Note: the PDK is modified. The flow below ran on IHP SG13G2 with a modified .lib file, in which the cells' delays, pin capacitances and power were randomly rescaled. The results are therefore not those of the original IHP SG13G2. The other PDK files (.lef, .gds, wire RC) are unchanged.

--- config.mk ---
export PLATFORM = ihp-sg13g2
export DESIGN_NAME = id_ex_register_flat
export DESIGN_NICKNAME = d
export VERILOG_FILES = /design/src/rtl/id_ex_register_if.sv /design/src/rtl/id_ex_register.sv /design/src/flat_wrapper.sv
export SDC_FILE = /design/constraint.sdc
export NUM_CORES = 1
export LEC_CHECK = 0
export BUFFER_PORTS_ARGS = -buffer_cell sg13g2_buf_4
export CORE_MARGIN = 18
export CORE_UTILIZATION = 43
export DETAILED_ROUTE_END_ITERATION = 16
export GPL_ROUTABILITY_DRIVEN = 1
export GPL_TIMING_DRIVEN = 0
export LIB_FILES = /design/modified/sg13g2_stdcell_typ_1p20V_25C.lib
export PLACE_DENSITY_LB_ADDON = 0.05
export SYNTH_ARGS = -nofsm -noshare
export SYNTH_HDL_FRONTEND = slang
export SYNTH_SLANG_ARGS = --single-unit
--- constraint.sdc ---
create_clock -name clk -period 1.2 [get_ports clk]
set_clock_uncertainty 0.2 [all_clocks]
set_input_delay 0.12 -clock clk [delete_from_list [all_inputs] [get_ports clk]]
set_output_delay 0.12 -clock clk [all_outputs]
set_load 0.1 [all_outputs]
--- src/rtl/id_ex_register_if.sv ---
// rtl/id_ex_register_if.sv - shared ID/EX control encodings and the D/E-side bus interface

package id_ex_pkg;

  // Second ALU operand select
  typedef enum logic [1:0] {
    ALU_SRC_B_REG = 2'd0,
    ALU_SRC_B_IMM = 2'd1,
    ALU_SRC_B_PC  = 2'd2
  } alu_src_b_t;

  // Writeback result select
  typedef enum logic [1:0] {
    RESULT_SRC_ALU  = 2'd0,
    RESULT_SRC_MEM  = 2'd1,
    RESULT_SRC_PC4  = 2'd2,
    RESULT_SRC_IMM  = 2'd3
  } result_src_t;

endpackage

interface id_ex_register_if;

  // Pipeline control
  logic                    stall_e;
  logic                    flush_e;
  logic                    valid_d;

  // Decode-side inputs
  logic                    RegWriteD;
  logic                    MemWriteD;
  logic                    BranchD;
  logic                    JumpD;
  id_ex_pkg::alu_src_b_t   ALUSrcD;
  id_ex_pkg::result_src_t  ResultSrcD;
  logic [2:0]              ALUOpD;
  logic [2:0]              funct3D;
  logic                    funct7b5D;
  logic [31:0]             RD1D;
  logic [31:0]             RD2D;
  logic [31:0]             PCD;
  logic [31:0]             PCPlus4D;
  logic [31:0]             ImmExtD;
  logic [4:0]              Rs1D;
  logic [4:0]              Rs2D;
  logic [4:0]              RdD;

  // Execute-side outputs
  logic                    RegWriteE;
  logic                    MemWriteE;
  logic                    BranchE;
  logic                    JumpE;
  id_ex_pkg::alu_src_b_t   ALUSrcE;
  id_ex_pkg::result_src_t  ResultSrcE;
  logic [2:0]              ALUOpE;
  logic [2:0]              funct3E;
  logic                    funct7b5E;
  logic [31:0]             RD1E;
  logic [31:0]             RD2E;
  logic [31:0]             PCE;
  logic [31:0]             PCPlus4E;
  logic [31:0]             ImmExtE;
  logic [4:0]              Rs1E;
  logic [4:0]              Rs2E;
  logic [4:0]              RdE;
  logic                    valid_e;
  logic [15:0]             bubble_count;

  // Decode stage / hazard unit side
  modport master (
    output stall_e, flush_e, valid_d,
    output RegWriteD, MemWriteD, BranchD, JumpD, ALUSrcD, ResultSrcD, ALUOpD,
    output funct3D, funct7b5D, RD1D, RD2D, PCD, PCPlus4D, ImmExtD, Rs1D, Rs2D, RdD,
    input  RegWriteE, MemWriteE, BranchE, JumpE, ALUSrcE, ResultSrcE, ALUOpE,
    input  funct3E, funct7b5E, RD1E, RD2E, PCE, PCPlus4E, ImmExtE, Rs1E, Rs2E, RdE,
    input  valid_e, bubble_count
  );

  // Pipeline register side
  modport slave (
    input  stall_e, flush_e, valid_d,
    input  RegWriteD, MemWriteD, BranchD, JumpD, ALUSrcD, ResultSrcD, ALUOpD,
    input  funct3D, funct7b5D, RD1D, RD2D, PCD, PCPlus4D, ImmExtD, Rs1D, Rs2D, RdD,
    output RegWriteE, MemWriteE, BranchE, JumpE, ALUSrcE, ResultSrcE, ALUOpE,
    output funct3E, funct7b5E, RD1E, RD2E, PCE, PCPlus4E, ImmExtE, Rs1E, Rs2E, RdE,
    output valid_e, bubble_count
  );

endinterface

--- src/rtl/id_ex_register.sv ---
// rtl/id_ex_register.sv - ID/EX pipeline register with flush/stall priority and saturating bubble counter

module id_ex_register
  import id_ex_pkg::*;
(
  input  logic            clk,
  input  logic            reset,
  id_ex_register_if.slave bus
);

  localparam logic [15:0] CountMax = 16'hFFFF;

  // A bubble enters E on flush (even while stalled) or when an unstalled D side has nothing valid.
  logic insertBubble;
  logic loadD;

  assign insertBubble = bus.flush_e | (~bus.stall_e & ~bus.valid_d);
  assign loadD        = ~bus.flush_e & ~bus.stall_e & bus.valid_d;

  // E-side state: bubble clears to constants so D-side garbage never leaks; stall holds everything.
  always_ff @(posedge clk or negedge reset) begin
    if (!reset) begin
      bus.valid_e    <= 1'b0;
      bus.RegWriteE  <= 1'b0;
      bus.MemWriteE  <= 1'b0;
      bus.BranchE    <= 1'b0;
      bus.JumpE      <= 1'b0;
      bus.ALUSrcE    <= ALU_SRC_B_REG;
      bus.ResultSrcE <= RESULT_SRC_ALU;
      bus.ALUOpE     <= 3'd0;
      bus.funct3E    <= 3'd0;
      bus.funct7b5E  <= 1'b0;
      bus.RD1E       <= 32'd0;
      bus.RD2E       <= 32'd0;
      bus.PCE        <= 32'd0;
      bus.PCPlus4E   <= 32'd0;
      bus.ImmExtE    <= 32'd0;
      bus.Rs1E       <= 5'd0;
      bus.Rs2E       <= 5'd0;
      bus.RdE        <= 5'd0;
    end else if (insertBubble) begin
      bus.valid_e    <= 1'b0;
      bus.RegWriteE  <= 1'b0;
      bus.MemWriteE  <= 1'b0;
      bus.BranchE    <= 1'b0;
      bus.JumpE      <= 1'b0;
      bus.ALUSrcE    <= ALU_SRC_B_REG;
      bus.ResultSrcE <= RESULT_SRC_ALU;
      bus.ALUOpE     <= 3'd0;
      bus.funct3E    <= 3'd0;
      bus.funct7b5E  <= 1'b0;
      bus.RD1E       <= 32'd0;
      bus.RD2E       <= 32'd0;
      bus.PCE        <= 32'd0;
      bus.PCPlus4E   <= 32'd0;
      bus.ImmExtE    <= 32'd0;
      bus.Rs1E       <= 5'd0;
      bus.Rs2E       <= 5'd0;
      bus.RdE        <= 5'd0;
    end else if (loadD) begin
      bus.valid_e    <= 1'b1;
      bus.RegWriteE  <= bus.RegWriteD;
      bus.MemWriteE  <= bus.MemWriteD;
      bus.BranchE    <= bus.BranchD;
      bus.JumpE      <= bus.JumpD;
      bus.ALUSrcE    <= bus.ALUSrcD;
      bus.ResultSrcE <= bus.ResultSrcD;
      bus.ALUOpE     <= bus.ALUOpD;
      bus.funct3E    <= bus.funct3D;
      bus.funct7b5E  <= bus.funct7b5D;
      bus.RD1E       <= bus.RD1D;
      bus.RD2E       <= bus.RD2D;
      bus.PCE        <= bus.PCD;
      bus.PCPlus4E   <= bus.PCPlus4D;
      bus.ImmExtE    <= bus.ImmExtD;
      bus.Rs1E       <= bus.Rs1D;
      bus.Rs2E       <= bus.Rs2D;
      bus.RdE        <= bus.RdD;
    end
  end

  // Bubble counter: one per bubble edge, pinned at all-ones instead of wrapping; reset is not a bubble.
  always_ff @(posedge clk or negedge reset) begin
    if (!reset) begin
      bus.bubble_count <= 16'd0;
    end else if (insertBubble && (bus.bubble_count != CountMax)) begin
      bus.bubble_count <= bus.bubble_count + 16'd1;
    end
  end

endmodule
--- src/flat_wrapper.sv ---
// flat-port wrapper written by rule: the top's interface ports become plain ports
module id_ex_register_flat import id_ex_pkg::*;
  (clk, reset, bus_stall_e, bus_flush_e, bus_valid_d, bus_RegWriteD, bus_MemWriteD, bus_BranchD, bus_JumpD, bus_ALUSrcD, bus_ResultSrcD, bus_ALUOpD, bus_funct3D, bus_funct7b5D, bus_RD1D, bus_RD2D, bus_PCD, bus_PCPlus4D, bus_ImmExtD, bus_Rs1D, bus_Rs2D, bus_RdD, bus_RegWriteE, bus_MemWriteE, bus_BranchE, bus_JumpE, bus_ALUSrcE, bus_ResultSrcE, bus_ALUOpE, bus_funct3E, bus_funct7b5E, bus_RD1E, bus_RD2E, bus_PCE, bus_PCPlus4E, bus_ImmExtE, bus_Rs1E, bus_Rs2E, bus_RdE, bus_valid_e, bus_bubble_count);
  id_ex_register_if bus_i ();
  input  logic clk;
  input  logic reset;
  input wire logic [$bits(bus_i.stall_e)-1:0] bus_stall_e;
  input wire logic [$bits(bus_i.flush_e)-1:0] bus_flush_e;
  input wire logic [$bits(bus_i.valid_d)-1:0] bus_valid_d;
  input wire logic [$bits(bus_i.RegWriteD)-1:0] bus_RegWriteD;
  input wire logic [$bits(bus_i.MemWriteD)-1:0] bus_MemWriteD;
  input wire logic [$bits(bus_i.BranchD)-1:0] bus_BranchD;
  input wire logic [$bits(bus_i.JumpD)-1:0] bus_JumpD;
  input wire logic [$bits(bus_i.ALUSrcD)-1:0] bus_ALUSrcD;
  input wire logic [$bits(bus_i.ResultSrcD)-1:0] bus_ResultSrcD;
  input wire logic [$bits(bus_i.ALUOpD)-1:0] bus_ALUOpD;
  input wire logic [$bits(bus_i.funct3D)-1:0] bus_funct3D;
  input wire logic [$bits(bus_i.funct7b5D)-1:0] bus_funct7b5D;
  input wire logic [$bits(bus_i.RD1D)-1:0] bus_RD1D;
  input wire logic [$bits(bus_i.RD2D)-1:0] bus_RD2D;
  input wire logic [$bits(bus_i.PCD)-1:0] bus_PCD;
  input wire logic [$bits(bus_i.PCPlus4D)-1:0] bus_PCPlus4D;
  input wire logic [$bits(bus_i.ImmExtD)-1:0] bus_ImmExtD;
  input wire logic [$bits(bus_i.Rs1D)-1:0] bus_Rs1D;
  input wire logic [$bits(bus_i.Rs2D)-1:0] bus_Rs2D;
  input wire logic [$bits(bus_i.RdD)-1:0] bus_RdD;
  output wire logic [$bits(bus_i.RegWriteE)-1:0] bus_RegWriteE;
  output wire logic [$bits(bus_i.MemWriteE)-1:0] bus_MemWriteE;
  output wire logic [$bits(bus_i.BranchE)-1:0] bus_BranchE;
  output wire logic [$bits(bus_i.JumpE)-1:0] bus_JumpE;
  output wire logic [$bits(bus_i.ALUSrcE)-1:0] bus_ALUSrcE;
  output wire logic [$bits(bus_i.ResultSrcE)-1:0] bus_ResultSrcE;
  output wire logic [$bits(bus_i.ALUOpE)-1:0] bus_ALUOpE;
  output wire logic [$bits(bus_i.funct3E)-1:0] bus_funct3E;
  output wire logic [$bits(bus_i.funct7b5E)-1:0] bus_funct7b5E;
  output wire logic [$bits(bus_i.RD1E)-1:0] bus_RD1E;
  output wire logic [$bits(bus_i.RD2E)-1:0] bus_RD2E;
  output wire logic [$bits(bus_i.PCE)-1:0] bus_PCE;
  output wire logic [$bits(bus_i.PCPlus4E)-1:0] bus_PCPlus4E;
  output wire logic [$bits(bus_i.ImmExtE)-1:0] bus_ImmExtE;
  output wire logic [$bits(bus_i.Rs1E)-1:0] bus_Rs1E;
  output wire logic [$bits(bus_i.Rs2E)-1:0] bus_Rs2E;
  output wire logic [$bits(bus_i.RdE)-1:0] bus_RdE;
  output wire logic [$bits(bus_i.valid_e)-1:0] bus_valid_e;
  output wire logic [$bits(bus_i.bubble_count)-1:0] bus_bubble_count;
  assign bus_i.stall_e = bus_stall_e;
  assign bus_i.flush_e = bus_flush_e;
  assign bus_i.valid_d = bus_valid_d;
  assign bus_i.RegWriteD = bus_RegWriteD;
  assign bus_i.MemWriteD = bus_MemWriteD;
  assign bus_i.BranchD = bus_BranchD;
  assign bus_i.JumpD = bus_JumpD;
  assign bus_i.ALUSrcD = bus_ALUSrcD;
  assign bus_i.ResultSrcD = bus_ResultSrcD;
  assign bus_i.ALUOpD = bus_ALUOpD;
  assign bus_i.funct3D = bus_funct3D;
  assign bus_i.funct7b5D = bus_funct7b5D;
  assign bus_i.RD1D = bus_RD1D;
  assign bus_i.RD2D = bus_RD2D;
  assign bus_i.PCD = bus_PCD;
  assign bus_i.PCPlus4D = bus_PCPlus4D;
  assign bus_i.ImmExtD = bus_ImmExtD;
  assign bus_i.Rs1D = bus_Rs1D;
  assign bus_i.Rs2D = bus_Rs2D;
  assign bus_i.RdD = bus_RdD;
  assign bus_RegWriteE = bus_i.RegWriteE;
  assign bus_MemWriteE = bus_i.MemWriteE;
  assign bus_BranchE = bus_i.BranchE;
  assign bus_JumpE = bus_i.JumpE;
  assign bus_ALUSrcE = bus_i.ALUSrcE;
  assign bus_ResultSrcE = bus_i.ResultSrcE;
  assign bus_ALUOpE = bus_i.ALUOpE;
  assign bus_funct3E = bus_i.funct3E;
  assign bus_funct7b5E = bus_i.funct7b5E;
  assign bus_RD1E = bus_i.RD1E;
  assign bus_RD2E = bus_i.RD2E;
  assign bus_PCE = bus_i.PCE;
  assign bus_PCPlus4E = bus_i.PCPlus4E;
  assign bus_ImmExtE = bus_i.ImmExtE;
  assign bus_Rs1E = bus_i.Rs1E;
  assign bus_Rs2E = bus_i.Rs2E;
  assign bus_RdE = bus_i.RdE;
  assign bus_valid_e = bus_i.valid_e;
  assign bus_bubble_count = bus_i.bubble_count;
  id_ex_register u_core (.clk(clk), .reset(reset), .bus(bus_i));
endmodule
--- ihp-sg13g2_excerpts/config.mk ---
# From ihp-sg13g2/config.mk (excerpt)
# A value set with ?= is a default, which the design's own settings replace.
export DONT_USE_CELLS += \
sg13g2_lgcp_1 \
sg13g2_sighold \
sg13g2_slgcp_1 \
sg13g2_dfrbp_2
export IO_PLACER_V ?= Metal2
export IO_PLACER_H ?= Metal3
export CORE_MARGIN ?= 17.5
export PLACE_DENSITY ?= 0.65
export MIN_ROUTING_LAYER    ?= Metal2
export MAX_ROUTING_LAYER    ?= Metal5
--- ihp-sg13g2_excerpts/tech.lef ---
# From ihp-sg13g2/lef/sg13g2_tech.lef (excerpt)
LAYER Metal1
  TYPE ROUTING ;
  DIRECTION HORIZONTAL ;
  PITCH 0.42 ;
  WIDTH 0.16 ;
END Metal1
LAYER Metal2
  TYPE ROUTING ;
  DIRECTION VERTICAL ;
  PITCH 0.48 ;
  WIDTH 0.20 ;
END Metal2
LAYER Metal3
  TYPE ROUTING ;
  DIRECTION HORIZONTAL ;
  PITCH 0.42 ;
  WIDTH 0.20 ;
END Metal3
LAYER Metal4
  TYPE ROUTING ;
  DIRECTION VERTICAL ;
  PITCH 0.48 ;
  WIDTH 0.20 ;
END Metal4
LAYER Metal5
  TYPE ROUTING ;
  DIRECTION HORIZONTAL ;
  PITCH 0.42 ;
  WIDTH 0.20 ;
END Metal5
# From ihp-sg13g2/lef/sg13g2_stdcell.lef (excerpt)
SITE CoreSite
  CLASS CORE ;
  SIZE 0.48 BY 3.78 ;
END CoreSite
--- ihp-sg13g2_excerpts/setRC.tcl ---
# From ihp-sg13g2/setRC.tcl (excerpt)
# kohm/um and pF/um, for estimates until the routed wires are extracted.
set_layer_rc -layer Metal2 -resistance 2.53519E-03 -capacitance 1.69121E-04
set_layer_rc -layer Metal3 -resistance 1.54329E-03 -capacitance 1.82832E-04
set_layer_rc -layer Metal4 -resistance 6.31424E-04 -capacitance 1.66454E-04
set_layer_rc -layer Metal5 -resistance 6.84051E-04 -capacitance 8.57431E-05
set_wire_rc -signal -resistance 2.07259E-03 -capacitance 1.73072E-04
set_wire_rc -clock -resistance 2.48603E-03 -capacitance 1.44812E-04
--- ihp-sg13g2_excerpts/modified/cells.lib ---
/* Modified .lib (not the original IHP SG13G2 values) */
/* Excerpt of the modified library that the flow read. It holds, for a selection of cell families,
   the type with the most total area after synthesis of run 1. Some cells of the worst setup path
   after synthesis of run 1 are included. Delay tables are given for some arcs of that path, cut to
   the rows and columns near its slews and loads. Further tables are examples, with their first few
   index points only. Everything else is left out. */
/* /design/modified/sg13g2_stdcell_typ_1p20V_25C.lib (modified) */
library (sg13g2_stdcell_typ_1p20V_25C) {
  delay_model : table_lookup;
  capacitive_load_unit (1,pf);
  leakage_power_unit : "1pW";
  time_unit : "1ns";
  voltage_unit : "1V";
  nom_voltage : 1.2;
  power_lut_template (POWER_7x7ds1) {
    variable_1 : input_transition_time;
    variable_2 : total_output_net_capacitance;
  }
  lu_table_template (TIMING_DELAY_7x7ds1) {
    variable_1 : input_net_transition;
    variable_2 : total_output_net_capacitance;
  }
  power_lut_template (passive_POWER_7x1ds1) {
    variable_1 : input_transition_time;
  }
  cell (sg13g2_a22oi_1) {
    area : 10.8486;
    cell_leakage_power : 204.132;
    pin (Y) {
      direction : "output";
      function : "!((A1*A2)+(B1*B2))";
      timing () {
        related_pin : "A1";
        timing_sense : negative_unate;
        timing_type : combinational;
        cell_rise (TIMING_DELAY_7x7ds1) {
          index_1 ("0.0186, 0.0966");
          index_2 ("0.001, 0.0234, 0.039");
          values ( \
            "0.048127, 0.165139, 0.245409", \
            "0.0730049, 0.194782, 0.275384" \
          );
        }
      }
      internal_power () {
        related_pin : "B2";
        rise_power (POWER_7x7ds1) {
          index_1 ("0.0186, 0.0966");
          index_2 ("0.001, 0.0234");
          values ( \
            "0.00292965, 0.00320629", \
            "0.00262985, 0.00295029" \
          );
        }
      }
    }
    pin (A1) {
      direction : "input";
      capacitance : 0.0037864;
    }
    pin (A2) {
      direction : "input";
      capacitance : 0.00377674;
    }
    pin (B1) {
      direction : "input";
      capacitance : 0.0037062;
    }
    pin (B2) {
      direction : "input";
      capacitance : 0.00367878;
    }
  }
  cell (sg13g2_and2_1) {
    area : 9.072;
    cell_leakage_power : 147.243;
    pin (X) {
      direction : "output";
      function : "(A*B)";
    }
    pin (A) {
      direction : "input";
      capacitance : 0.0031782;
    }
    pin (B) {
      direction : "input";
      capacitance : 0.00317015;
    }
  }
  cell (sg13g2_and4_2) {
    area : 16.3296;
    pin (X) {
      direction : "output";
      function : "(A*B*C*D)";
      timing () {
        related_pin : "A";
        timing_sense : positive_unate;
        timing_type : combinational;
        cell_rise (TIMING_DELAY_7x7ds1) {
          index_1 ("0.3294, 0.6408");
          index_2 ("0.001, 0.0468");
          values ( \
            "0.237069, 0.336284", \
            "0.300141, 0.407283" \
          );
        }
      }
    }
    pin (A) {
      direction : "input";
      capacitance : 0.00296709;
    }
    pin (B) {
      direction : "input";
      capacitance : 0.00311572;
    }
    pin (C) {
      direction : "input";
      capacitance : 0.00311299;
    }
    pin (D) {
      direction : "input";
      capacitance : 0.00312138;
    }
  }
  cell (sg13g2_buf_1) {
    area : 7.2576;
    cell_leakage_power : 84.9441;
    pin (X) {
      direction : "output";
      function : "A";
    }
    pin (A) {
      direction : "input";
      capacitance : 0.00307821;
    }
  }
  cell (sg13g2_buf_8) {
    area : 23.5872;
    pin (X) {
      direction : "output";
      function : "A";
      timing () {
        related_pin : "A";
        timing_sense : positive_unate;
        timing_type : combinational;
        cell_rise (TIMING_DELAY_7x7ds1) {
          index_1 ("0.0186, 0.0966, 0.174");
          index_2 ("0.001, 0.1872, 0.312");
          values ( \
            "0.0592226, 0.136434, 0.182933", \
            "0.0992992, 0.177757, 0.224098", \
            "0.125373, 0.205911, 0.252153" \
          );
        }
      }
    }
    pin (A) {
      direction : "input";
      capacitance : 0.0116495;
    }
  }
  cell (sg13g2_dfrbpq_1) {
    area : 48.9888;
    cell_leakage_power : 474.78;
    pin (Q) {
      direction : "output";
      function : "IQ";
      timing () {
        related_pin : "CLK";
        timing_sense : non_unate;
        timing_type : rising_edge;
        cell_rise (TIMING_DELAY_7x7ds1) {
          index_1 ("0.0186, 0.0966");
          index_2 ("0.108, 0.18");
          values ( \
            "0.529289, 0.760335", \
            "0.57335, 0.804542" \
          );
        }
      }
    }
    pin (CLK) {
      direction : "input";
      capacitance : 0.00252041;
      internal_power () {
        rise_power (passive_POWER_7x1ds1) {
          index_1 ("0.0186, 0.0966, 0.174");
          values ( \
            "0.0173435, 0.016737, 0.0167784" \
          );
        }
      }
    }
    pin (D) {
      direction : "input";
      capacitance : 0.00129185;
    }
    pin (RESET_B) {
      direction : "input";
      capacitance : 0.00462886;
    }
    ff (IQ,IQN) {
      clear : "RESET_B'";
      clocked_on : "CLK";
      next_state : "D";
    }
  }
  cell (sg13g2_inv_1) {
    area : 5.4432;
    cell_leakage_power : 51.6626;
    pin (Y) {
      direction : "output";
      function : "!(A)";
      timing () {
        related_pin : "A";
        timing_sense : negative_unate;
        timing_type : combinational;
        cell_rise (TIMING_DELAY_7x7ds1) {
          index_1 ("0.0186, 0.0966");
          index_2 ("0.001, 0.0234, 0.039");
          values ( \
            "0.0230325, 0.0950845, 0.143513", \
            "0.0446134, 0.142664, 0.193023" \
          );
        }
      }
      internal_power () {
        related_pin : "A";
        rise_power (POWER_7x7ds1) {
          index_1 ("0.0186, 0.0966");
          index_2 ("0.001, 0.0234, 0.039");
          values ( \
            "0.00163984, 0.00210873, 0.00210228", \
            "0.00163935, 0.00184772, 0.00193051" \
          );
        }
      }
    }
    pin (A) {
      direction : "input";
      capacitance : 0.00318287;
    }
  }
  cell (sg13g2_mux2_1) {
    area : 18.144;
    cell_leakage_power : 234.022;
    pin (X) {
      direction : "output";
      function : "(!S*A0)+(S*A1)";
      timing () {
        related_pin : "A1";
        timing_sense : positive_unate;
        timing_type : combinational;
        cell_rise (TIMING_DELAY_7x7ds1) {
          index_1 ("0.0966, 0.174");
          index_2 ("0.001, 0.0234");
          values ( \
            "0.137875, 0.23442", \
            "0.166334, 0.266137" \
          );
        }
      }
    }
    pin (A0) {
      direction : "input";
      capacitance : 0.00369813;
    }
    pin (A1) {
      direction : "input";
      capacitance : 0.00383653;
    }
    pin (S) {
      direction : "input";
      capacitance : 0.00671691;
    }
  }
  cell (sg13g2_nand2_1) {
    area : 7.2576;
    cell_leakage_power : 95.8698;
    pin (Y) {
      direction : "output";
      function : "!(A*B)";
    }
    pin (A) {
      direction : "input";
      capacitance : 0.00378057;
    }
    pin (B) {
      direction : "input";
      capacitance : 0.00390134;
    }
  }
  cell (sg13g2_nand4_1) {
    area : 10.8864;
    pin (Y) {
      direction : "output";
      function : "!(A*B*C*D)";
      timing () {
        related_pin : "B";
        timing_sense : negative_unate;
        timing_type : combinational;
        cell_fall (TIMING_DELAY_7x7ds1) {
          index_1 ("0.0186, 0.0966, 0.174");
          index_2 ("0.001, 0.0234");
          values ( \
            "0.0591153, 0.206834", \
            "0.0805967, 0.233417", \
            "0.0958949, 0.258624" \
          );
        }
      }
    }
    pin (A) {
      direction : "input";
      capacitance : 0.00376105;
    }
    pin (B) {
      direction : "input";
      capacitance : 0.00394355;
    }
    pin (C) {
      direction : "input";
      capacitance : 0.00396808;
    }
    pin (D) {
      direction : "input";
      capacitance : 0.00392914;
    }
  }
  cell (sg13g2_nor4_1) {
    area : 10.8864;
    cell_leakage_power : 150.64;
    pin (Y) {
      direction : "output";
      function : "!(A+B+C+D)";
      timing () {
        related_pin : "A";
        timing_sense : negative_unate;
        timing_type : combinational;
        cell_rise (TIMING_DELAY_7x7ds1) {
          index_1 ("0.0186, 0.0966, 0.174");
          index_2 ("0.001, 0.0234");
          values ( \
            "0.111235, 0.367298", \
            "0.135515, 0.392326", \
            "0.151692, 0.410863" \
          );
        }
      }
    }
    pin (A) {
      direction : "input";
      capacitance : 0.00280754;
    }
    pin (B) {
      direction : "input";
      capacitance : 0.00282282;
    }
    pin (C) {
      direction : "input";
      capacitance : 0.00279399;
    }
    pin (D) {
      direction : "input";
      capacitance : 0.00266263;
    }
  }
  cell (sg13g2_o21ai_1) {
    area : 9.072;
    cell_leakage_power : 148.169;
    pin (Y) {
      direction : "output";
      function : "!((A1+A2)*B1)";
      timing () {
        related_pin : "A2";
        timing_sense : negative_unate;
        timing_type : combinational;
        cell_rise (TIMING_DELAY_7x7ds1) {
          index_1 ("0.0966, 0.174, 0.3294, 0.6408");
          index_2 ("0.001, 0.0234, 0.039");
          values ( \
            "0.103719, 0.297351, 0.424465", \
            "0.12808, 0.338418, 0.466049", \
            "0.163225, 0.414761, 0.549913", \
            "0.215095, 0.536649, 0.696676" \
          );
        }
      }
    }
    pin (A1) {
      direction : "input";
      capacitance : 0.00407958;
    }
    pin (A2) {
      direction : "input";
      capacitance : 0.00404213;
    }
    pin (B1) {
      direction : "input";
      capacitance : 0.00388365;
    }
  }
  cell (sg13g2_or2_1) {
    area : 9.072;
    cell_leakage_power : 99.9586;
    pin (X) {
      direction : "output";
      function : "(A+B)";
      timing () {
        related_pin : "A";
        timing_sense : positive_unate;
        timing_type : combinational;
        cell_rise (TIMING_DELAY_7x7ds1) {
          index_1 ("0.0186, 0.0966, 0.174");
          index_2 ("0.001, 0.0234, 0.039");
          values ( \
            "0.0614397, 0.133352, 0.180694", \
            "0.101948, 0.174431, 0.22183", \
            "0.128072, 0.201502, 0.248857" \
          );
        }
      }
    }
    pin (A) {
      direction : "input";
      capacitance : 0.00345625;
    }
    pin (B) {
      direction : "input";
      capacitance : 0.00321597;
    }
  }
  cell (sg13g2_xor2_1) {
    area : 14.5152;
    cell_leakage_power : 134.916;
    pin (X) {
      direction : "output";
      function : "(A^B)";
      timing () {
        related_pin : "A";
        timing_sense : non_unate;
        timing_type : combinational;
        cell_rise (TIMING_DELAY_7x7ds1) {
          index_1 ("0.0186, 0.0966");
          index_2 ("0.001, 0.0234, 0.039");
          values ( \
            "0.0546154, 0.17732, 0.261361", \
            "0.0812258, 0.208103, 0.292417" \
          );
        }
      }
    }
    pin (A) {
      direction : "input";
      capacitance : 0.00626234;
    }
    pin (B) {
      direction : "input";
      capacitance : 0.00559781;
    }
  }
}
The following results are with the modified .lib, not the original.
# ---- The excerpt's cells in the synthesized netlist of run 1
# cell_type n area_um2
set synth_cell_usage {}
lappend synth_cell_usage {dfrbpq_1 207 10140.7}
lappend synth_cell_usage {a22oi_1 191 2072.1}
lappend synth_cell_usage {inv_1 197 1072.3}
lappend synth_cell_usage {buf_1 33 239.5}
lappend synth_cell_usage {mux2_1 5 90.7}
lappend synth_cell_usage {nand2_1 8 58.1}
lappend synth_cell_usage {xor2_1 4 58.1}
lappend synth_cell_usage {nand4_1 5 54.4}
lappend synth_cell_usage {and2_1 5 45.4}
lappend synth_cell_usage {nor4_1 3 32.7}
lappend synth_cell_usage {buf_8 1 23.6}
lappend synth_cell_usage {o21ai_1 2 18.1}
lappend synth_cell_usage {and4_2 1 16.3}
lappend synth_cell_usage {or2_1 1 9.1}
lappend synth_cell_usage {{other types (13)} 38 397.4}
lappend synth_cell_usage {total 701 14328.4}

# ---- Slew, load and delay along the worst setup path after synthesis of run 1
# Ideal clock, no wire load.
dict set report synth_path_start {
  path_kind {register to register}
  launch_clk_at_ns 0.0000
}
# cell_type pins edges input_transition_ns load_cap_pF arc_delay_ns
set synth_path_arcs {}
lappend synth_path_arcs {dfrbpq_1 {CLK -> Q} {rise -> rise} 0.0000 0.1163 0.5453}
lappend synth_path_arcs {and4_2 {A -> X} {rise -> rise} 0.5516 0.0118 0.3069}
lappend synth_path_arcs {buf_8 {A -> X} {rise -> rise} 0.0723 0.0313 0.0995}
lappend synth_path_arcs {nand4_1 {B -> Y} {rise -> fall} 0.0332 0.0152 0.1570}
lappend synth_path_arcs {o21ai_1 {A2 -> Y} {fall -> rise} 0.2362 0.0071 0.2036}
lappend synth_path_arcs {mux2_1 {A1 -> X} {rise -> rise} 0.1612 0.0013 0.1629}
dict set report synth_capture {
  arrival_ns 1.4753
  required_time_ns 0.8564
  setup_slack_ns -0.6189
}

The following results are with the modified .lib, not the original.
==> impl_results.md, run 1 <==
* Total of max-cap violations at 0
* CP Launch Type: flip-flop
* Worst slack, placed at -0.868 ns
* Total die area at 0.0478 mm²
* Share of cells above drive strength 1 at 0.366
* Crit path depth at 4
* Post-DR vias/cell at 5.64
* Hold path endpoint: u_core.bus.bubble_count[4]$_DFFE_PN0P_
* Mean Syn Cell Area at 20.5 µm²
* Global Route Usage Sum at 0.130
* Routability cong. at 0.596
* R2R depth at 4
* Die Ht at 219 µm
* Die Width at 219 µm
* DRT iter0 DRCs at 386
* Fill count at 1136
* Detailed-route DRC error count at 0
* Maximum fanout along the worst path at 5
* Cells after synthesis at 701
* Worst setup margin at -0.186 ns
* Delay of the slowest cell on the worst path at 0.23 ns
* Final HPWL DP at 33500 µm
* Metal4 wire len at 1710 µm
* Htree depth at 2
* Minimum clock period at 1.39 ns
* Pins over their fanout limit at 0
* Synth Flop Type: dfrbpq_1
* Worst hold slack at 0.0239 ns
* Status: finished, violations left
* Top delay family on crit path: simple AND/OR/NAND/NOR gates
* Final Hold Viols at 0
* Synth warn at 1
* Clock Tree Root: buf_8
* Setup_tns at -1.42 ns
* Fin crit share at 1.16
* Maximum VDD drop at 29.5 mV
* IO Pins at 402
* Effective utilization at floorplan at 0.434
* Highest Clock Rate at 721 MHz
* Post-synth cell types at 27
* First-pass GRT wire length at 69500 µm
* Total gr overflow at 0
* Crit path DAT at 1.40 ns
* Final wirelength at 47800 µm
* Clk sinks at 207
* Wl on Metal2 at 25500 µm
* PwrDens at 1060 mW/mm²
* Initial DRT Pass Iterations at 4
* Metal3 wire len at 20500 µm
* Worst path cell trace: and4_2 -> nand4_1 -> o21ai_1 -> mux2_1
* Hold Crit Depth at 5
* Slew Limit Fails at 0
* R2R Path Start: u_core.bus.bubble_count[8]$_DFFE_PN0P_
* Fin area at 0.0259 mm²
* Hold path start: bus_stall_e
* Final core utilization at 0.784
* Crit end category: flip-flop
* Clock Path Buffers at 3
* R2R setup slack at -0.19 ns
* Hold WC Path Type: primary input to flip-flop
* Cell taking the most area after synthesis: dfrbpq_1
* Cell with the most instances after synthesis: dfrbpq_1
* Largest net degree at the start of global routing at 9
* Actual slew at the worst max-slew pin at 0.263 ns
* Clock transition at path regs at 0.03 ns
* Critical-path top delay cell: dfrbpq_2
* Leak Pwr at 638 nW
* Critical path class: flip-flop to flip-flop
* Failing checks: setup timing
* DR WL/cell at 33.4 µm
* RR Endpoint: u_core.bus.bubble_count[1]$_DFFE_PN0P_
* Synthesized Nets at 896
* Clock Latency Late Sink at 0.36 ns
* Seq/Total Area, Yosys at 0.708
* Slew HR at 0.895
* CP Buf/Inv Count at 0
* Post-DP Area at 0.0208 mm²
* Core area at 0.0330 mm²
* Buffers on Ports at 401
* Placement Rows at 48
* Antenna Violating Nets Remaining at 0
* Routed vias at 8082
* Mapped Area at 0.0143 mm²
* Tap Count at 0
* Ant diodes at 0
* RSZ-0062 raised after global routing: true
* CP Data Required Time at 1.21 ns
* Setup-failing EPs final at 13
* Synth top cells by count: dfrbpq_1 (207), inv_1 (197), a22oi_1 (191), buf_1 (33), buf_2 (13)
* Synthesized flop and latch total at 207
* Final #Nets at 1627
* Vias in the first global route at 8605
* Area share of the largest cell type after synthesis at 0.708
* CTS tree: done
* Area growth, synth to finish at 80.5%
* CTS Buf Count at 31
* Synth area leaders: dfrbpq_1 (71%), a22oi_1 (14%), inv_1 (7.5%)
* Initial antenna violation count at 0
-- placed cells by master, fill, tap and decap left out, drive strengths merged --
| master | instances |
|---|---|
| a21o | 1 |
| a21oi | 6 |
| a22oi | 191 |
| and2 | 5 |
| and3 | 4 |
| and4 | 3 |
| buf | 586 |
| dfrbpq | 207 |
| dlygate4sd3 | 194 |
| inv | 197 |
| mux2 | 5 |
| nand2 | 8 |
| nand2b | 1 |
| nand3 | 4 |
| nand4 | 5 |
| nor2b | 1 |
| nor3 | 3 |
| nor4 | 4 |
| o21ai | 2 |
| or2 | 1 |
| xnor2 | 1 |
| xor2 | 4 |
-- stage by stage --
step                      instances  power (mW)
final                          1433        27.5
after floorplan                 701        17.4
after CTS                      1424        27.3
after global placement         1102        18.8
after global routing           1433        27.9
after detailed placement       1181        18.9
-- tightest hold or removal path, stage by stage --
cell	delay, ns
buf_4	0.07
or2_1	0.10
a21oi_1	0.15
nand3_1	0.06
a21oi_1	0.05
-- cells by family (layout without fill, tap and decap cells) --
logic type	count (synthesis)	count (layout)	share of synthesized area
buf+inv	245	977	0.102
flops	207	207	0.708
compound gates	200	200	0.151
simple gates	39	39	0.0279
xor+xnor	5	5	0.00507
mux	5	5	0.00633
-- area by class of cell --
cell class              instances  area [µm²]  area share
plain buffers                  45         365      0.0141
clock buffers                  34        1400      0.0539
inverters                     197        1070      0.0414
multi-input cells             249        2780       0.107
flip-flops and latches        207       10200       0.393
repair buffers                701       10100       0.390
-- report_power, final --
| group | total (mW) | internal [mW] | switching (mW) |
|---|---|---|---|
| logic | 4.19 | 2.11 | 2.09 |
| clock network | 7.68 | 5.52 | 2.16 |
| registers | 15.6 | 15.4 | 0.199 |
-- metal layers --
layer,track usage,vias up,part of all wire
Metal4,0.00333,0,0.036
Metal5,0,-,0
Metal1,-,3993,-
Metal2,0.337,3883,0.53
Metal3,0.196,206,0.43
-- sequential cells by signal, indices dropped and copies added, names as in the netlist, 2 cells and up --
signal,cells
u_core.bus.ALUSrcE,2
u_core.bus.ImmExtE,32
u_core.bus.Rs2E,5
u_core.bus.RdE,5
u_core.bus.funct3E,3
u_core.bus.RD2E,32
u_core.bus.Rs1E,5
u_core.bus.RD1E,32
u_core.bus.PCE,32
u_core.bus.ResultSrcE,2
u_core.bus.ALUOpE,3
u_core.bus.PCPlus4E,32
u_core.bus.bubble_count,16
-- timing repair --
item,4_1_cts,5_1_grt
endpoints found under the setup margin,197,193
pin swaps,13,7
hold endpoints to repair,196,0
resized for setup,48,38
setup buffers,18,9
hold buffers,194,0
-- worst max path at each step --
stage | startpoint | endpoint | slack (ns)
2_1_floorplan | u_core.bus.bubble_count[7]$_DFFE_PN0P_ | u_core.bus.bubble_count[1]$_DFFE_PN0P_ | -0.39
3_3_place_gp | reset | u_core.bus.PCPlus4E[6]$_DFFE_PN0P_ | -0.83
3_5_place_dp | bus_valid_d | u_core.bus.RD2E[25]$_DFFE_PN0P_ | -0.87
4_1_cts | u_core.bus.bubble_count[5]$_DFFE_PN0P_ | u_core.bus.bubble_count[1]$_DFFE_PN0P_ | -0.14
5_1_grt | u_core.bus.bubble_count[5]$_DFFE_PN0P_ | u_core.bus.bubble_count[1]$_DFFE_PN0P_ | -0.25
6_report | u_core.bus.bubble_count[8]$_DFFE_PN0P_ | u_core.bus.bubble_count[1]$_DFFE_PN0P_ | -0.19
No activity file was read; power rests on OpenSTA's default activity.
==> inputs of run 2 (changes only) <==
- CORE_ASPECT_RATIO: not set -> 0.75
- SETUP_SLACK_MARGIN: not set -> 0.15
The following results are with the modified .lib, not the original.
==> impl_results.md, run 2 (synthesis gave the netlist of run 1 again) <==
* Clock Tree Root: buf_8
* Post-DR vias/cell at 6.43 (+14%)
* Worst setup margin at -0.424 ns (-0.238 ns)
* Final core utilization at 0.918 (+0.135)
* Post-DP Area at 0.0211 mm² (+1.2%)
* Routability cong. at 0.610 (+2.5%)
* Clock Path Buffers at 3 (unchanged)
* Die Width at 247 µm (+13%)
* DR WL/cell at 42.3 µm (+27%)
* Hold Crit Depth at 6 (+1)
* Metal3 wire len at 25300 µm (+23%)
* Wl on Metal2 at 35300 µm (+38%)
* Failing checks: setup timing
* Effective utilization at floorplan at 0.440 (+0.00566)
* Total die area at 0.0479 mm² (+0.28%)
* Placement Rows at 41 (-15%)
* Global Route Metal2 Usage at 0.407 (+0.0699)
* Clock Latency Late Sink at 0.35 ns (about the same)
* Layout Cells excl Fill at 1580 (+10%)
* Reg area at 0.0105 mm² (+3.4%)
* Ant diodes at 0 (unchanged)
* Total gr overflow at 0 (unchanged)
* RSZ-0062 raised after global routing: true
* R2R depth at 8 (+4)
* GRT busiest layer: Metal2
* Antenna Violating Nets Remaining at 0 (unchanged)
* CTS tree: done
* Fin crit share at 1.35 (+0.198)
* Metal4 wire len at 6080 µm (+260%)
* Share of cells above drive strength 1 at 0.478 (+0.111)
* PwrDens at 985 mW/mm² (-7.3%)
* Status: finished, violations left
* CP Data Required Time at 1.20 ns (about the same)
* First-pass GRT wire length at 78900 µm (+13%)
* Maximum fanout along the worst path at 4 (-1)
* Leak Pwr at 546 nW (-14%)
* Highest Clock Rate at 616 MHz (-15%)
* Area of the multi-input gates at 0.00279 mm² (+0.26%)
* Buffers on Ports at 401 (unchanged)
* Htree depth at 2 (unchanged)
* Clock transition at path regs at 0.03 ns (about the same)
* Setup-failing EPs final at 17 (+4)
* Routed vias at 10200 (+26%)
* Largest net degree at the start of global routing at 9 (unchanged)
* Critical path class: flip-flop to flip-flop
* Hold WC Path Type: primary input to flip-flop
* Setup_tns at -4.28 ns (-2.86 ns)
* Fin area at 0.0299 mm² (+16%)
* DRT iter0 DRCs at 1150 (+200%)
* Initial DRT Pass Iterations at 5 (+1)
* Die Ht at 194 µm (-11%)
* Fill count at 640 (-44%)
* Total of max-cap violations at 0 (unchanged)
* Metal3 GRT Util at 0.207 (+0.0106)
* Final #Nets at 1774 (+9.0%)
* Placed Cells at 1183 (+0.17%)
* Minimum clock period at 1.62 ns (+0.238 ns)
* Slew Limit Fails at 0 (unchanged)
* Pins over their fanout limit at 0 (unchanged)
* Area growth, synth to finish at 109%
* Clk sinks at 207 (unchanged)
* Actual slew at the worst max-slew pin at 0.309 ns (+0.0463 ns)
* IO Pins at 402 (unchanged)
* Initial antenna violation count at 0 (unchanged)
* Final HPWL DP at 34100 µm (+1.8%)
* Final Hold Viols at 0 (unchanged)
* CTS Buf Count at 31 (unchanged)
* Maximum VDD drop at 23.6 mV (-20%)
* Slew HR at 0.877 (-0.0185)
* Global Route Usage Sum at 0.149 (+0.0187)
* Vias in the first global route at 9103 (+5.8%)
* CP Launch Type: flip-flop
* Total power at 29.5 mW (+7.2%)
* Grt Metal4 use at 0.00867 (+0.00534)
* Worst slack, placed at -1.11 ns (-0.243 ns)
* Most frequent cells in the layout: buf_8 (235), buf_4 (209), dfrbpq_2 (207)
* Core area at 0.0326 mm² (-1.3%)
* Tap Count at 0 (unchanged)
* Commonest non-fill, non-tap cell in the layout: buf_8
* Detailed-route DRC error count at 0 (unchanged)
* Crit end category: flip-flop
* Crit path DAT at 1.63 ns (+0.23 ns)
* Worst hold slack at 0.0493 ns (+0.0254 ns)
* Final wirelength at 66800 µm (+40%)
run 2: changes by cell type in the layout (fill, tap and decap cells not counted), sizes merged:
| cell | delta |
|---|---|
| buf | +149 |
| dlygate4sd3 | -2 |
run 2: timing repair:
item                       in CTS  in global routing
gates resized for setup       476                 58
pin swaps                       9                 19
cloned                          0                  0
hold endpoints to repair      195                  0
setup endpoints to repair     406                376
hold buffers                  192                  0
setup buffers                  54                117
run 2: metal layers:
metal | up-vias | share of wire
Metal1 | 4287 | -
Metal3 | 716 | 0.38
Metal5 | - | 0.00078
Metal2 | 5144 | 0.53
Metal4 | 8 | 0.091
run 2: worst paths after layout:
path                                                   startpoint  slack [ns]                                endpoint
setup / recovery           u_core.bus.bubble_count[5]$_DFFE_PN0P_       -0.42  u_core.bus.bubble_count[7]$_DFFE_PN0P_
min in group asynchronous                                   reset        0.21         u_core.bus.RD2E[14]$_DFFE_PN0P_
max in group asynchronous                                   reset        0.17         u_core.bus.RD2E[19]$_DFFE_PN0P_
setup reg to reg           u_core.bus.bubble_count[5]$_DFFE_PN0P_       -0.42  u_core.bus.bubble_count[7]$_DFFE_PN0P_
hold reg to reg                    u_core.bus.valid_e$_DFFE_PN0P_        0.17          u_core.bus.valid_e$_DFFE_PN0P_
hold / removal                                        bus_flush_e        0.05      u_core.bus.ImmExtE[27]$_DFFE_PN0P_
run 2: where the power goes:
part | internal [mW] | switching (mW)
logic | 3.27 | 2.48
registers | 15.5 | 0.283
clock network | 5.53 | 2.36
total | 24.3 | 5.13
run 2: final cells by class:
cell class,count,share of cell area
plain buffers,48,0.0221
clock buffers,34,0.0466
inverters,197,0.0358
multi-input cells,249,0.0931
flip-flops and latches,207,0.351
repair buffers,845,0.451
run 2: worst max-delay path, cell delays in order, from the launching register on:
cell and delay [ns]:
dfrbpq_2 0.23, and4_2 0.21, buf_8 0.10, nand4_1 0.19
buf_2 0.17, buf_1 0.10, buf_2 0.11, nand2_2 0.04
mux2_1 0.14
==> inputs of run 3 (changes only) <==
- HOLD_SLACK_MARGIN: not set -> 0.05
- TNS_END_PERCENT: not set -> 30
The following results are with the modified .lib, not the original.
==> impl_results.md, run 3 (synthesis gave the netlist of run 1 again) <==
* Status: finished, violations left
* Failing checks: setup timing
* Final #Nets at 1639 (-7.6%)
* Sw Pwr at 4.94 mW (-3.7%)
* Minimum clock period at 1.40 ns (-0.224 ns)
* Hold path endpoint: u_core.bus.bubble_count[4]$_DFFE_PN0P_
* Initial DRT Pass Iterations at 5 (unchanged)
* Most frequent cells in the layout: buf_8 (236), buf_4 (213), dfrbpq_2 (207)
* Die Ht at 194 µm (unchanged)
* Hold-fix buffers, CTS at 194 (+1.0%)
* Clock Tree Root: buf_8
* Routability cong. at 0.594 (-2.7%)
* Pint at 24.1 mW (-1.2%)
* Final HPWL DP at 34500 µm (+0.95%)
* Hold path start: bus_flush_e
* Effective utilization at floorplan at 0.440 (unchanged)
* Worst setup margin at -0.200 ns (+0.224 ns)
* Critical path class: flip-flop to flip-flop
* Clk sinks at 207 (unchanged)
* Ant diodes at 0 (unchanged)
* Maximum VDD drop at 36.6 mV (+55%)
* RR Endpoint: u_core.bus.bubble_count[1]$_DFFE_PN0P_
* R2R depth at 5 (-3)
* Clock transition at path regs at 0.03 ns (about the same)
* R2R Path Start: u_core.bus.bubble_count[7]$_DFFE_PN0P_
* Largest net degree at the start of global routing at 9 (unchanged)
* Global Route Usage Sum at 0.150 (+0.000791)
* Htree depth at 2 (unchanged)
* Slew HR at 0.884 (+0.00715)
* CP Launch Type: flip-flop
* Maximum fanout along the worst path at 6 (+2)
* Tap Count at 0 (unchanged)
* CTS tree: done
* Hold Crit Depth at 5 (-1)
* Area growth, synth to finish at 102%
* Buffers on Ports at 401 (unchanged)
* R2R setup slack at -0.20 ns (+0.22 ns)
* Pins over their fanout limit at 0 (unchanged)
* CTS Buf Count at 31 (unchanged)
* Crit end category: flip-flop
* Routed vias at 9236 (-9.0%)
* Commonest non-fill, non-tap cell in the layout: buf_8
* Total of max-cap violations at 0 (unchanged)
* Comb pwr share at 0.181 (-0.014)
* Slew Limit Fails at 0 (unchanged)
* Actual slew at the worst max-slew pin at 0.291 ns (-0.0179 ns)
* Hold WC Path Type: primary input to flip-flop
* Clock Path Buffers at 3 (unchanged)
* Final Hold Viols at 0 (unchanged)
* DRT iter0 DRCs at 834 (-27%)
* Worst slack, placed at -1.11 ns (+0.00444 ns)
* Setup-failing EPs final at 15 (-2)
* RSZ-0062 raised after global routing: true
* Fin crit share at 1.17 (-0.187)
* Core area at 0.0326 mm² (unchanged)
* Die Width at 247 µm (unchanged)
* CP Data Required Time at 1.21 ns (about the same)
* DR WL/cell at 42.3 µm (about the same)
* Total die area at 0.0479 mm² (unchanged)
* Leak Pwr at 579 nW (+6.1%)
* Total gr overflow at 0 (unchanged)
* Vias in the first global route at 9072 (-0.34%)
* Sw Ratio at 0.170 (-0.00369)
* Crit path DAT at 1.41 ns (-0.22 ns)
* Antenna Violating Nets Remaining at 0 (unchanged)
* Final core utilization at 0.890 (-0.0281)
* Share of cells above drive strength 1 at 0.525 (+0.0467)
* PwrDens at 999 mW/mm² (+1.5%)
* Initial antenna violation count at 0 (unchanged)
* Placement Rows at 41 (unchanged)
* Post-DR vias/cell at 6.39 (-0.55%)
* Clock Latency Late Sink at 0.35 ns (about the same)
* Final wirelength at 61100 µm (-8.6%)
* Highest Clock Rate at 714 MHz (+16%)
* Detailed-route DRC error count at 0 (unchanged)
* IO Pins at 402 (unchanged)
* First-pass GRT wire length at 78800 µm (about the same)
* Power share of the clock group at 0.272 (+0.004)
* Sequential share of power at 0.547 (+0.010)
-- run 3: area by class of cell --
type	count	area [µm²]
Inverter	197	1080
Fill cell	739	3570
Timing Repair Buffer	710	12500
Clock buffer	34	1400
Sequential cell	207	10500
Multi-Input combinational cell	249	2800
Buffer	48	724
-- run 3: per-layer routing --
layer	routed length, µm	share of wire	global-route usage	vias up
Metal3	23000	0.38	0.206	562
Metal1	-	-	-	4024
Metal4	5000	0.082	0.00970	20
Metal5	228	0.0037	0	-
Metal2	32900	0.54	0.410	4630
-- run 3: per-stage QoR --
| stage | setup TNS, ns | instances | area, µm² | hold WS (ns) | total power, mW |
|---|---|---|---|---|---|
| after global routing | -2.99 | 1445 | 29000 | 0.0177 | 29.3 |
| final | -2.22 | 1445 | 29000 | 0.0101 | 29.0 |
| after detailed placement | -181.80 | 1181 | 21000 | 0.106 | 18.9 |
| after global placement | -185.67 | 1102 | 20400 | 0.102 | 18.9 |
| after floorplan | -3.74 | 701 | 14600 | 0.0325 | 17.5 |
| after CTS | -1.36 | 1425 | 28100 | -0.0208 | 28.0 |
-- run 3: power by group through the flow --
stage                     logic (mW)  clock network [mW]  registers, mW
after CTS                       4.53                7.69           15.8
after detailed placement        3.19                   0           15.8
final                           5.26                7.88           15.9
after global placement          3.08                   0           15.8
after global routing            5.38                8.06           15.9
after floorplan                0.500                   0           17.0
-- run 3: repair_timing --
item | 4_1_cts | 5_1_grt
hold endpoints to repair | 202 | 2
setup buffers | 17 | 20
gates cloned | 0 | 0
pin swaps | 9 | 14
setup endpoints to repair | 521 | 400
resized for setup | 458 | 107
-- run 3: critical path, stage by stage, from the launching register on --
cell      delay, ns
dfrbpq_2       0.25
and4_2         0.19
buf_8          0.09
nand4_1        0.16
o21ai_1        0.21
mux2_1         0.16
-- run 3: worst max path at each step --
stage                                                   to                              startpoint  slack (ns)  depth (start not counted)
finish              u_core.bus.bubble_count[1]$_DFFE_PN0P_  u_core.bus.bubble_count[7]$_DFFE_PN0P_       -0.20                          5
global route        u_core.bus.bubble_count[1]$_DFFE_PN0P_  u_core.bus.bubble_count[7]$_DFFE_PN0P_       -0.28                          5
CTS                 u_core.bus.bubble_count[1]$_DFFE_PN0P_  u_core.bus.bubble_count[7]$_DFFE_PN0P_       -0.19                          5
detailed placement         u_core.bus.RD2E[25]$_DFFE_PN0P_                             bus_valid_d       -1.11                         11
global placement           u_core.bus.RD1E[20]$_DFFE_PN0P_                                   reset       -0.84                          1
floorplan           u_core.bus.bubble_count[1]$_DFFE_PN0P_  u_core.bus.bubble_count[7]$_DFFE_PN0P_       -0.39                          5
